===== src/rtl/lcd_bitmap_window_show.sv =====
// lcd_bitmap_window_show
// Renders a 1-bit-per-pixel bitmap from ROM into an 8080-style LCD write path
// (ST7789/ILI9341 command set, RGB565). On a start pulse it latches the window
// origin and colours, sends the 0x2A/0x2B/0x2C window sequence, then streams
// one ROM row per LCD row, expanding every bit into two colour bytes.
//
// Ports:
//   sys_clk, sys_rst_n   clock, asynchronous active-low reset
//   show_pic_flag        start pulse, honoured only in IDLE
//   x_start, y_start     window origin, latched at start
//   fg_color, bg_color   RGB565 colours for bit=1 / bit=0, latched at start
//   wr_done              writer consumed the current word
//   rom_addr, rom_q      registered row address / row bitmap (ROM_LAT clocks)
//   show_pic_data        {1'b0,cmd} or {1'b1,data}, registered
//   en_write_show_pic    show_pic_data is valid for the writer
//   show_pic_done        one-cycle completion pulse
//   busy                 high in every state except IDLE
//
// Build option: define LCD_BITMAP_MSB_FIRST_EN to emit column 0 from
// rom_q[PIC_W-1] (left shift); otherwise column 0 comes from rom_q[0].

module lcd_bitmap_window_show #(
  parameter int unsigned PIC_W    = 240,
  parameter int unsigned PIC_H    = 320,
  parameter int unsigned ROM_AW   = 9,
  parameter int unsigned ROM_BASE = 0,
  parameter int unsigned ROM_LAT  = 2
) (
  input  logic              sys_clk,
  input  logic              sys_rst_n,
  input  logic              show_pic_flag,
  input  logic [8:0]        x_start,
  input  logic [8:0]        y_start,
  input  logic [15:0]       fg_color,
  input  logic [15:0]       bg_color,
  input  logic              wr_done,
  output logic [ROM_AW-1:0] rom_addr,
  input  logic [PIC_W-1:0]  rom_q,
  output logic [8:0]        show_pic_data,
  output logic              en_write_show_pic,
  output logic              show_pic_done,
  output logic              busy
);

  typedef enum logic [2:0] {StIdle, StSetWin, StFetch, StPixel, StDone} state_t;

  localparam logic [15:0]       WOff     = 16'(PIC_W - 1);
  localparam logic [15:0]       HOff     = 16'(PIC_H - 1);
  localparam logic [8:0]        LastCol  = 9'(PIC_W - 1);
  localparam logic [8:0]        LastRow  = 9'(PIC_H - 1);
  localparam logic [7:0]        LatLast  = 8'(ROM_LAT);
  localparam logic [ROM_AW-1:0] BaseAddr = ROM_AW'(ROM_BASE);

  state_t           state;
  logic [8:0]       xs_q, ys_q;
  logic [15:0]      fg_q, bg_q;
  logic [3:0]       widx;
  logic [8:0]       row, col;
  logic             byte_sel;
  logic [7:0]       lat_cnt;
  logic [PIC_W-1:0] row_sr;

  logic [15:0]      xs16, xe16, ys16, ye16;
  logic [3:0]       widx_next;
  logic [8:0]       win_next;
  logic [8:0]       row_next;
  logic [PIC_W-1:0] sr_shift;
  logic             cap_bit, cur_bit, next_bit;
  logic [15:0]      cap_color, cur_color, next_color;

  always_comb begin
    xs16      = {7'd0, xs_q};
    ys16      = {7'd0, ys_q};
    xe16      = xs16 + WOff;
    ye16      = ys16 + HOff;
    widx_next = widx + 4'd1;
    row_next  = row + 9'd1;

    win_next = 9'h000;
    case (widx_next)
      4'd0:    win_next = 9'h02A;
      4'd1:    win_next = {1'b1, xs16[15:8]};
      4'd2:    win_next = {1'b1, xs16[7:0]};
      4'd3:    win_next = {1'b1, xe16[15:8]};
      4'd4:    win_next = {1'b1, xe16[7:0]};
      4'd5:    win_next = 9'h02B;
      4'd6:    win_next = {1'b1, ys16[15:8]};
      4'd7:    win_next = {1'b1, ys16[7:0]};
      4'd8:    win_next = {1'b1, ye16[15:8]};
      4'd9:    win_next = {1'b1, ye16[7:0]};
      4'd10:   win_next = 9'h02C;
      default: win_next = 9'h000;
    endcase

`ifdef LCD_BITMAP_MSB_FIRST_EN
    sr_shift = row_sr << 1;
    cap_bit  = rom_q[PIC_W-1];
    cur_bit  = row_sr[PIC_W-1];
    next_bit = sr_shift[PIC_W-1];
`else
    sr_shift = row_sr >> 1;
    cap_bit  = rom_q[0];
    cur_bit  = row_sr[0];
    next_bit = sr_shift[0];
`endif

    cap_color  = cap_bit  ? fg_q : bg_q;
    cur_color  = cur_bit  ? fg_q : bg_q;
    next_color = next_bit ? fg_q : bg_q;
  end

  always_ff @(posedge sys_clk or negedge sys_rst_n) begin
    if (!sys_rst_n) begin
      state             <= StIdle;
      xs_q              <= '0;
      ys_q              <= '0;
      fg_q              <= '0;
      bg_q              <= '0;
      widx              <= '0;
      row               <= '0;
      col               <= '0;
      byte_sel          <= 1'b0;
      lat_cnt           <= '0;
      row_sr            <= '0;
      rom_addr          <= '0;
      show_pic_data     <= '0;
      en_write_show_pic <= 1'b0;
      show_pic_done     <= 1'b0;
      busy              <= 1'b0;
    end else begin
      unique case (state)
        StIdle: begin
          if (show_pic_flag) begin
            xs_q              <= x_start;
            ys_q              <= y_start;
            fg_q              <= fg_color;
            bg_q              <= bg_color;
            widx              <= '0;
            row               <= '0;
            show_pic_data     <= 9'h02A;
            en_write_show_pic <= 1'b1;
            busy              <= 1'b1;
            state             <= StSetWin;
          end
        end
        StSetWin: begin
          if (wr_done) begin
            if (widx == 4'd10) begin
              en_write_show_pic <= 1'b0;
              rom_addr          <= BaseAddr + ROM_AW'(row);
              lat_cnt           <= '0;
              state             <= StFetch;
            end else begin
              widx          <= widx_next;
              show_pic_data <= win_next;
            end
          end
        end
        StFetch: begin
          // rom_q is valid in the (ROM_LAT+1)th cycle after rom_addr moved
          if (lat_cnt == LatLast) begin
            row_sr            <= rom_q;
            col               <= '0;
            byte_sel          <= 1'b0;
            show_pic_data     <= {1'b1, cap_color[15:8]};
            en_write_show_pic <= 1'b1;
            state             <= StPixel;
          end else begin
            lat_cnt <= lat_cnt + 8'd1;
          end
        end
        StPixel: begin
          if (wr_done) begin
            if (!byte_sel) begin
              byte_sel      <= 1'b1;
              show_pic_data <= {1'b1, cur_color[7:0]};
            end else if (col == LastCol) begin
              en_write_show_pic <= 1'b0;
              if (row == LastRow) begin
                show_pic_done <= 1'b1;
                state         <= StDone;
              end else begin
                row      <= row_next;
                rom_addr <= BaseAddr + ROM_AW'(row_next);
                lat_cnt  <= '0;
                state    <= StFetch;
              end
            end else begin
              col           <= col + 9'd1;
              byte_sel      <= 1'b0;
              row_sr        <= sr_shift;
              show_pic_data <= {1'b1, next_color[15:8]};
            end
          end
        end
        StDone: begin
          show_pic_done <= 1'b0;
          busy          <= 1'b0;
          state         <= StIdle;
        end
        default: state <= StIdle;
      endcase
    end
  end

endmodule


===== config.mk =====
export PLATFORM = ihp-sg13g2
export DESIGN_NAME = lcd_bitmap_window_show
export DESIGN_NICKNAME = d
export VERILOG_FILES = /design/src/rtl/lcd_bitmap_window_show.sv
export SDC_FILE = /design/constraint.sdc
export NUM_CORES = 1
export LEC_CHECK = 0
export BUFFER_PORTS_ARGS = -buffer_cell sg13g2_buf_4
export CAP_MARGIN = 30
export CORE_ASPECT_RATIO = 1.4
export CORE_MARGIN = 17
export CORE_UTILIZATION = 35
export CTS_CLUSTER_DIAMETER = 150
export DETAILED_ROUTE_END_ITERATION = 7
export PLACE_DENSITY = 0.58
export SYNTH_ARGS = -nofsm -noshare
export SYNTH_HDL_FRONTEND = slang
export SYNTH_SLANG_ARGS = --single-unit

===== constraint.sdc =====
create_clock -name sys_clk -period 1.75 [get_ports sys_clk]
set_input_delay 0.35 -clock sys_clk [delete_from_list [all_inputs] [get_ports sys_clk]]
set_output_delay 0.35 -clock sys_clk [all_outputs]
set_load 0.01 [all_outputs]

### Yosys cells after proc, flatten, opt, wreduce, memory -nomap -nowiden

Index checks and enable logic that the tools add are counted.

* reductions and logical operators: 22
* add/sub/neg operators: 6
* multipliers: 0
* divide/modulo/power cells: 0
* bitwise gates (word level): 0
* mux-type cells: 71
* order comparisons: 0
* equal/unequal tests: 31
* shifts and indexed selects: 0

Operators by type and width (count)
* $mux 240: 4
* $pmux 240 s2: 1
* $mux 9: 18
* $pmux 9 s11: 1
* $mux 8: 8
* $pmux 9 s2: 3
* $pmux 9 s4: 1
* $mux 16: 2
* $mux 3: 8
* $ne 2x2->1 const B: 12
* $pmux 8 s3: 1
* $reduce_and 7->1: 3
* $add 9x1->9 const B: 2
* $eq 4x3->1 const B: 4
* $eq 4x4->1 const B: 4
* $reduce_and 8->1: 2
* $mux 1: 15
* $mux 4: 3
* $pmux 3 s4: 1
* $reduce_bool 2->1: 6
* $add 9x8->10 const B: 1
* $add 9x9->10 const B: 1
* $reduce_and 5->1: 2
* $eq 9x8->1 const B: 1
* other kinds (21): 26

* memory bits (writable): 0
* output and inout port bits: 21
* logic and storage cells: 146
* input bits: 294
* bits in read-only memories: 0
* register bits: 345
* bits in latches: 0
* memories: 0

### Longest topological paths before layout

Gate-level depths: netlist (run 1).

* word-level depth: 6
* gate-level depth with buffers: 12
* gate-level depth less buffers: 6

### Worst setup path after synthesis (run 1)

OpenSTA, ideal clock, no wires.

* path kind: register to register
* start point: register col[0]
* end point: register show_pic_data[1]
* arrival time: 1.244 ns
* data required time: 1.628 ns
* setup time: 0.122 ns
* cell stages (with the launch flop): 11
* clock period less this slack: 1.366 ns
* slack: 0.384 ns
* buffers on the path: 5
* cell sequence: dfrbpq_1 > buf_8 > nand4_1 > buf_2 > nor4_2 > buf_4 > a21oi_1 > o21ai_1 > buf_2 > buf_4 > mux2_1

* cells in the longest elaborated chain, start to end: 3

RTL lines
* start: declaration: RTL line 58 `logic [8:0] row, col;`
* start signal: assignment: RTL line 189 `col <= col + 9'd1;`
* $eq 9x8->1: RTL line 177 `end else if (col == LastCol) begin`
* $ne 3x3->1 (no line)
* $reduce_and 7->1 (no line)
* end signal: assignment: RTL line 165 `show_pic_data <= {1'b1, cap_color[15:8]};`
* end signal: assignment: RTL line 176 `show_pic_data <= {1'b1, cur_color[7:0]};`
* end signal: assignment: RTL line 192 `show_pic_data <= {1'b1, next_color[15:8]};`
* end: declaration: RTL line 39 `output logic [8:0] show_pic_data,`

Every way passes these cells.
A chain may end at the register's enable or synchronous reset.

### Worst setup path after layout (run 1)

* start point: register col[2]
* end point: register row_sr[104]

* cells in the longest elaborated chain, start to end: 3

RTL lines
* $eq 9x8->1: RTL line 177
* $ne 2x2->1 (no line)
* $reduce_and 5->1 (no line)
* end signal: assignment: RTL line 162 `row_sr <= rom_q;`
* end signal: assignment: RTL line 191 `row_sr <= sr_shift;`
* end: declaration: RTL line 61 `logic [PIC_W-1:0] row_sr;`

Every way passes these cells.

==> results.py, run 1 <==
metrics = {
    "outcome": {
        "status": "finished, final reports clean",
    },
    "route": {
        "vias": 13711,
        "postRouteAntennaNets": 0,
        "drc_errors": 0,
        "drt_iter0_drc": 760,
        "wl_per_cell_microns": 31.77,
        "drt-pass1-iter-count": 5,
        "routed_wl_mm": 68.98,
        "vias_per_cell": 6.316,
    },
    "grt": {
        "grt-ovfl-total": 0,
        "grt-busiest-layer": "Metal2",
        "antenna_found_initial": 0,
        "grt_pass1_wl_mm": 105.2,
        "use_metal4_pct": 0.04052,
        "grtUsagemetal3_pct": 13.75,
        "grt_pass1_vias": 14547,
        "track_usage_pct": 8.394,
        "grtUsagemetal2_pct": 20.51,
        "grt_max_degree": 9,
    },
    "cts": {
        "root_buffer": "buf_16",
        "cts.reportedPaths.clkPinSlew_ps": 20,
        "cts-buffers-inserted": 53,
        "cts_sinks": 345,
        "cts_hold_buf": 0,
        "clk_latency_ps": 280,
        "cts_buffer_depth": 3,
        "cts_tree": "done",
        "htree_levels": 3,
    },
    "critical_path": {
        "cpMaxStageDelayCell": "or4_1",
        "worst-endpoint-arrival_ps": 1700,
        "crit_family": "buffers and inverters",
        "rr_endpoint": "row_sr[104]",
        "cp-end-kind": "flop",
        "crit_type": "reg -> reg",
        "r2r.worst_path.cells": 12,
        "critPathMaxStageDelay_ps": 240,
        "start_kind": "flop",
        "worstReg2RegStart": "col[2]",
        "worstPathBufferInverterCount": 6,
        "crit_fanout": 8,
        "worstPathRequired_ps": 1900,
        "rrSetupSlack_ps": 200,
        "path_cells": "nand4_1, buf_2, or4_1, nand3_1, a21oi_2, buf_8, buf_16, buf_4, buf_2, buf_8, a22oi_1, o21ai_1",
    },
    "timing": {
        "worst_slew_pin_slew_ps": 417.0,
        "timing.final.crit_share_pct": 88.52,
        "fmax_mhz": 645.5,
        "min_period_ps": 1549,
        "grt_setup_unrepaired": "no",
        "setup_viol_count_final": 0,
        "fin_skew_ps": 7.878,
        "maxSlewHeadroom_pct": 83.37,
        "timing_hold_violations_final": 0,
        "drv_fanout": 0,
        "final.setup.tns_ps": 0,
        "slew_violations": 0,
    },
    "cells_and_area": {
        "area_growth_pct": 27.42,
        "fin_nets": 2461,
        "postLayoutCoreUtil_pct": 45.00,
        "mostFrequentLayoutCells": "dfrbpq_1, buf_4, o21ai_1",
        "n_antenna_cell": 0,
        "drive_gt1_share_pct": 21.97,
        "layout_commonest_cell": "dfrbpq_1",
        "final.fill_count": 4937,
    },
    "synthesis": {
        "synth-main-ff-cell": "dfrbpq_1",
        "yosysWarnings": 1,
        "syn_nets": 1956,
        "synth_top_area_share_pct": 56.30,
        "synth_area_per_cell_sq_um": 18.07,
        "yosys-top-cells-area": "dfrbpq_1, o21ai_1, a22oi_1",
        "synth_area_leader_cell": "dfrbpq_1",
        "ys_ff_latch": 345,
        "synth.distinct_cells": 34,
        "ys_seq_area_share_pct": 56.30,
        "syn_inst": 1662,
        "syn_area_sq_um": 30030,
    },
    "pwr": {
        "powerDensity_nw_per_um2": 481.9,
        "ir_drop_mv": 15.87,
        "p_leak_uw": 3.212,
    },
    "placement": {
        "io_buffer_count": 314,
        "gp_congestion": 0.5741,
        "place.detailed.hpwl_mm": 54.62,
    },
    "floorplan": {
        "nWellTaps": 0,
        "io_pins": 315,
        "initial_utilization_pct": 35.31,
        "die_area_sq_um": 107200,
        "core_sq_um": 85030,
        "rows": 91,
        "die_x_microns": 281.6,
        "dieHeight_microns": 380.6,
    },
    "hold_path": {
        "hp-start": "y_start[7]",
        "hold_depth": 2,
        "worstHoldEndpoint": "ys_q[7]",
        "hold_class": "in -> reg",
    },
    "run": {
        "drv_cap": 0,
    },
}
synthesized netlist by cell type, drive strengths merged (7+ instances only):
cell / count
mux2: 85
and2: 27
nand2b: 19
nor2: 39
xnor2: 12
nand3b: 7
a21o: 12
nand2: 33
a22oi: 244
nand4: 8
a21oi: 56
nor4: 11
buf: 135
nand3: 21
nor2b: 9
dfrbpq: 345
inv: 256
o21ai: 300
a221oi: 10
nor3: 11
registers in the layout, summed over array words and instances (netlist names), 8 cells and up:
name and flops:
show_pic_data 9, col 9, rom_addr 9, row_sr 240, row 9, bg_q 16, ys_q 9, xs_q 9
lat_cnt 8, fg_q 16
worst max-delay path by stage:
stage                    start               end  slack (ps)  depth (start not counted)
finish                  col[2]       row_sr[104]         200                         12
global route        lat_cnt[5]       row_sr[107]          20                          9
CTS                     col[1]        row_sr[61]          20                         10
detailed placement  lat_cnt[5]       row_sr[136]        -190                         10
global placement    lat_cnt[5]         row_sr[9]         160                          9
floorplan               col[0]  show_pic_data[1]         380                         10
routing by layer:
layer / wire length [microns] / vias up
Metal1: - / 7092
Metal2: 35000 / 6407
Metal3: 32640 / 212
Metal4: 1335 / 0
Metal5: 0 / -
power by group:
| group | internal (uW) | switching, uW | total [uW] |
|---|---|---|---|
| combinational | 341 | 214 | 555 |
| clock | 4820 | 2440 | 7260 |
| sequential | 10600 | 0 | 10600 |
cell type report:
type	instances	area (sq um)	area share, %
flip-flops and latches	345	16900	44.17
inverters	256	1393	3.642
clock inverters	1	5.443	0.01423
clock buffers	58	2631	6.876
multi-input cells	926	9821	25.67
repair buffers	585	7510	19.63
repair_timing:
item,CTS,global route
endpoints found under the setup margin,64,201
pin swaps,1,2
gates resized for setup,1,5
setup buffers,1,2
per-stage QoR:
| stage | area, sq um | std cells | hold WS [ps] | total power, uW | setup slack, ps |
|---|---|---|---|---|---|
| 2_1_floorplan | 30030 | 1662 | 268.7 | 10720 | 383.7 |
| 3_5_place_dp | 35560 | 2109 | 281.2 | 11270 | -186.2 |
| 4_1_cts | 38210 | 2169 | 205.2 | 18530 | 20.21 |
| 6_report | 38260 | 2171 | 261.6 | 18440 | 200.8 |
| 5_1_grt | 38260 | 2171 | 198.5 | 18850 | 20.45 |
| 3_3_place_gp | 35540 | 2106 | 284.7 | 11270 | 164.5 |
logic make-up after synthesis:
logic type | share of synthesized area [%]
AO/OA/AOI/OAI | 20.60
buffers and inverters | 11.01
flip-flops | 56.30
AND/OR/NAND/NOR | 6.219
multiplexers | 5.138
XOR/XNOR | 0.7253
Power figures use the tool's default switching activity.
==> run 2: changes to the inputs <==
--- a/config.mk
+++ b/config.mk
@@ -7,12 +7,14 @@
 export LEC_CHECK = 0
 export BUFFER_PORTS_ARGS = -buffer_cell sg13g2_buf_4
 export CAP_MARGIN = 30
+export CELL_PAD_IN_SITES_DETAIL_PLACEMENT = 0
+export CELL_PAD_IN_SITES_GLOBAL_PLACEMENT = 2
 export CORE_ASPECT_RATIO = 1.4
 export CORE_MARGIN = 17
 export CORE_UTILIZATION = 35
 export CTS_CLUSTER_DIAMETER = 150
 export DETAILED_ROUTE_END_ITERATION = 7
-export PLACE_DENSITY = 0.58
+export PLACE_DENSITY = 0.79
 export SYNTH_ARGS = -nofsm -noshare
 export SYNTH_HDL_FRONTEND = slang
 export SYNTH_SLANG_ARGS = --single-unit
==> constraint.sdc (replaced) <==
create_clock -name sys_clk -period 2 [get_ports sys_clk]
set_input_delay 0.4 -clock sys_clk [delete_from_list [all_inputs] [get_ports sys_clk]]
set_output_delay 0.4 -clock sys_clk [all_outputs]
set_load 0.01 [all_outputs]
==> results.py, run 2 (synthesis results as in run 1) <==
metrics = {
    "outcome": {
        "status": "finished, final reports clean",
    },
    "critical_path": {
        "rrSetupSlack_ps": 190,
        "worstPathRequired_ps": 2130,
        "worstReg2RegStart": "state[0]",
        "critPathMaxStageDelay_ps": 240,
        "cp-startpoint": "state[0]",
        "path_cells": "inv_1, nand2b_1, or2_1, a21oi_2, buf_8, buf_8, buf_2, buf_1, a22oi_1, o21ai_1",
        "crit_type": "reg -> reg",
        "crit_fanout": 8,
        "cpMaxStageDelayCell": "dfrbpq_1",
        "rr_endpoint": "row_sr[100]",
        "worst-endpoint-arrival_ps": 1940,
        "start_kind": "flop",
        "cp-end-kind": "flop",
        "cpMostUsedCell": "buf_8",
        "r2r.worst_path.cells": 10,
    },
    "route": {
        "vias": 13454,
        "routed_wl_mm": 69.36,
        "drc_errors": 0,
        "wl_metal2_mm": 36.06,
        "wl_metal4_microns": 829,
        "vias_per_cell": 6.255,
        "postRouteAntennaNets": 0,
        "drt-pass1-iter-count": 4,
        "drt_iter0_drc": 623,
        "metal3WireLength_mm": 32.47,
        "wl_per_cell_microns": 32.25,
    },
    "timing": {
        "grt_setup_unrepaired": "no",
        "timing.final.crit_share_pct": 90.62,
        "timing_hold_violations_final": 0,
        "drv_fanout": 0,
        "slew_violations": 0,
        "setup_viol_count_final": 0,
        "maxSlewHeadroom_pct": 82.60,
        "min_period_ps": 1812,
        "worst_slew_pin_slew_ps": 436.2,
        "final.setup.tns_ps": 0,
        "fin_skew_ps": 10.79,
        "fmax_mhz": 551.8,
        "setup_ws_ps": 187.7,
    },
    "floorplan": {
        "core_sq_um": 85030,
        "io_pins": 315,
        "initial_utilization_pct": 35.31,
        "rows": 91,
        "nWellTaps": 0,
        "die_x_microns": 281.6,
        "dieHeight_microns": 380.6,
        "die_area_sq_um": 107200,
    },
    "cts": {
        "htree_levels": 3,
        "root_buffer": "buf_16",
        "cts.reportedPaths.clkPinSlew_ps": 30,
        "clk_latency_ps": 280,
        "cts-buffers-inserted": 53,
        "cts_hold_buf": 0,
        "cts_tree": "done",
        "cts_buffer_depth": 3,
        "cts_sinks": 345,
    },
    "cells_and_area": {
        "largest_reg_flops": 240,
        "n_antenna_cell": 0,
        "largest_registers": "row_sr: 240 flops, bg_q: 16 flops, fg_q: 16 flops",
        "mostFrequentLayoutCells": "dfrbpq_1, buf_4, o21ai_1",
        "drive_gt1_share_pct": 19.71,
        "largest_register": "row_sr",
        "fin_nets": 2441,
        "layout_commonest_cell": "dfrbpq_1",
        "fin_cells": 2151,
        "final.fill_count": 4971,
        "area_growth_pct": 24.76,
    },
    "pwr": {
        "p_leak_uw": 3.241,
        "ir_drop_mv": 6.030,
        "powerDensity_nw_per_um2": 430.0,
        "power_uw": 16110,
    },
    "grt": {
        "antenna_found_initial": 0,
        "track_usage_pct": 8.396,
        "grt-ovfl-total": 0,
        "grt_pass1_vias": 14532,
        "grt_max_degree": 9,
        "grt_pass1_wl_mm": 104.8,
    },
    "hold_path": {
        "worstHoldEndpoint": "row_sr[82]",
        "hold_class": "reg -> reg",
        "hold_depth": 2,
        "hp-start": "row_sr[82]",
    },
    "placement": {
        "io_buffer_count": 314,
        "place.detailed.hpwl_mm": 55.65,
        "placed_cells": 2089,
        "gp_congestion": 0.5667,
        "pre_cts_ws_ps": 149.8,
    },
    "run": {
        "drv_cap": 0,
    },
}
## run 2: power breakdown
group | switching, uW | internal [uW]
Clock | 2110 | 4210
Combinational | 190 | 294
Sequential | 0 | 9290
## run 2: stage by stage
step | instance area, sq um | utilization (%) | hold WS, ps
2_1_floorplan | 30030 | - | 268.7
3_3_place_gp | 34800 | 40.92 | 287.3
3_5_place_dp | 34800 | 40.93 | 290.1
4_1_cts | 37440 | 44.03 | 252.8
5_1_grt | 37460 | 44.06 | 248.7
6_report | 37460 | 44.06 | 294.9
## run 2: worst max-delay path by stage
stage	to	cells past startpoint
floorplan	show_pic_data[1]	10
global placement	row_sr[188]	7
detailed placement	row_sr[100]	10
CTS	row_sr[100]	10
global route	row_sr[100]	10
finish	row_sr[100]	10
## run 2: critical path: cells and delay by family (launching register included)
family / cells / cell delay (ps)
simple gates: 2 / 430
compound gates: 3 / 360
flops: 1 / 240
buf+inv: 5 / 630
## run 2: per-layer routing
metal	up-vias	track usage, %	share of wire [%]
Metal5	-	0	0
Metal4	0	0.08105	1.2
Metal3	167	13.97	47
Metal1	7057	-	-
Metal2	6230	20.20	52
## run 2: area by class of cell
cell class / count / area [sq um] / share of cell area (%)
Clock inverter: 1 / 5.443 / 0.01453
Sequential cell: 345 / 16900 / 45.12
Clock buffer: 58 / 2631 / 7.023
Multi-Input combinational cell: 926 / 9821 / 26.22
Inverter: 256 / 1393 / 3.720
Timing Repair Buffer: 565 / 6710 / 17.91
## run 2: what timing repair did
item,in CTS,in global routing
gates resized for setup,0,0
setup buffers,0,3
endpoints found under the setup margin,0,1
==> run 3: changes to the inputs <==
==> constraint.sdc (replaced) <==
create_clock -name sys_clk -period 2 [get_ports sys_clk]
set_input_delay 0.6 -clock sys_clk [delete_from_list [all_inputs] [get_ports sys_clk]]
set_output_delay 0.6 -clock sys_clk [all_outputs]
set_load 0.01 [all_outputs]
==> results.py, run 3 (synthesis results as in run 1) <==
metrics = {
    "outcome": {
        "status": "finished, final reports clean",
    },
    "grt": {
        "antenna_found_initial": 0,
        "track_usage_pct": 8.366,
        "grt_pass1_vias": 14444,
        "grt_pass1_wl_mm": 104.5,
        "grt-ovfl-total": 0,
        "grt_max_degree": 9,
    },
    "pwr": {
        "powerDensity_nw_per_um2": 429.5,
        "p_leak_uw": 3.233,
        "ir_drop_mv": 7.952,
    },
    "run": {
        "drv_cap": 0,
    },
    "cells_and_area": {
        "final.fill_count": 5012,
        "drive_gt1_share_pct": 19.41,
        "fin_nets": 2449,
        "multiInputGateArea_sq_um": 9821,
        "layout_commonest_cell": "dfrbpq_1",
        "area_growth_pct": 24.82,
        "seq_area_sq_um": 16900,
        "n_antenna_cell": 0,
        "mostFrequentLayoutCells": "dfrbpq_1, buf_4, o21ai_1",
        "largest_reg_flops": 240,
        "largest_register": "row_sr",
        "largest_registers": "row_sr: 240 flops, bg_q: 16 flops, fg_q: 16 flops",
    },
    "route": {
        "wl_per_cell_microns": 32.01,
        "drt_iter0_drc": 664,
        "drc_errors": 0,
        "postRouteAntennaNets": 0,
        "routed_wl_mm": 69.10,
        "vias": 13535,
        "drt-pass1-iter-count": 5,
        "vias_per_cell": 6.269,
    },
    "cts": {
        "cts_resized": 0,
        "root_buffer": "buf_16",
        "cts.reportedPaths.clkPinSlew_ps": 30,
        "htree_levels": 3,
        "cts_tree": "done",
        "post-cts-setup-buffers": 0,
        "cts_sinks": 345,
        "clk_latency_ps": 280,
        "cts-buffers-inserted": 53,
        "cts_hold_buf": 0,
        "cts_buffer_depth": 3,
    },
    "timing": {
        "fmax_mhz": 574.8,
        "drv_fanout": 0,
        "worst_slew_pin_slew_ps": 398.8,
        "hold_ws_ps": 295.7,
        "setup_viol_count_final": 0,
        "grt_setup_unrepaired": "no",
        "timing_hold_violations_final": 0,
        "slew_violations": 0,
        "fin_skew_ps": 8.618,
        "timing.final.crit_share_pct": 86.99,
        "final.setup.tns_ps": 0,
        "maxSlewHeadroom_pct": 84.09,
        "min_period_ps": 1740,
    },
    "critical_path": {
        "crit_fanout": 8,
        "start_kind": "flop",
        "cpMostUsedCell": "buf_1",
        "path_cells": "nor4_2, nand4_1, or2_1, a21oi_2, buf_8, buf_1, buf_1, a22oi_1, o21ai_1",
        "rrSetupSlack_ps": 260,
        "crit_type": "reg -> reg",
        "worstPathBufferInverterCount": 3,
        "critPathMaxStageDelay_ps": 240,
        "worstPathRequired_ps": 2140,
        "crit_family": "simple AND/OR/NAND/NOR gates",
        "cp-end-kind": "flop",
        "worst-endpoint-arrival_ps": 1880,
        "cpMaxStageDelayCell": "nand4_1",
    },
    "floorplan": {
        "die_x_microns": 281.6,
        "die_area_sq_um": 107200,
        "io_pins": 315,
        "nWellTaps": 0,
        "core_sq_um": 85030,
        "rows": 91,
        "dieHeight_microns": 380.6,
        "initial_utilization_pct": 35.31,
    },
    "placement": {
        "gp_congestion": 0.5705,
        "place.detailed.hpwl_mm": 55.45,
        "io_buffer_count": 314,
    },
    "hold_path": {
        "hold_class": "reg -> reg",
    },
}
run 3: path summary, 6_finish.rpt:
| check | end | cells after the start | startpoint |
|---|---|---|---|
| min in group asynchronous | row_sr[219] | 2 | sys_rst_n |
| setup reg to reg | row_sr[130] | 9 | lat_cnt[5] |
| hold / removal | row_sr[140] | 2 | row_sr[140] |
| hold reg to reg | row_sr[140] | 2 | row_sr[140] |
| max in group asynchronous | fg_q[15] | 4 | sys_rst_n |
| setup / recovery | row_sr[130] | 9 | lat_cnt[5] |
run 3: where the power goes:
group	total, uW	internal (uW)	switching (uW)
clock network	6310	4210	2100
logic	490	299	191
registers	9290	9290	0
total	16100	13800	2290
run 3: final cells by class:
| cell class | count | area share [%] |
|---|---|---|
| inverter | 256 | 3.718 |
| sequential | 345 | 45.09 |
| multi-input combinational | 926 | 26.20 |
| clock buffer | 58 | 7.019 |
| timing repair buffer | 573 | 17.95 |
| clock inverter | 1 | 0.01452 |
run 3: per-stage QoR:
stage / cell area [sq um] / util (%) / worst slack, ps / total power, uW / instances
final: 37480 / 44.08 / 260.2 / 16100 / 2159
after global routing: 37480 / 44.08 / 91.34 / 16450 / 2159
after CTS: 37480 / 44.08 / 248.6 / 16200 / 2159
after detailed placement: 34850 / 40.98 / 262.4 / 9864 / 2100
after floorplan: 30030 / - / 524.2 / 9383 / 1662
after global placement: 34840 / 40.97 / 285.0 / 9865 / 2099
run 3: tightest hold or removal path: stages, from the launching register on:
cell	delay (ps)
dfrbpq_1	170
inv_1	30
o21ai_1	50
run 3: layer usage:
layer	vias up	GRT usage, %	routed length (microns)
Metal2	6211	19.99	34730
Metal3	234	14.00	32920
Metal4	0	0.1094	1460
Metal5	-	0	0
Metal1	7090	-	-
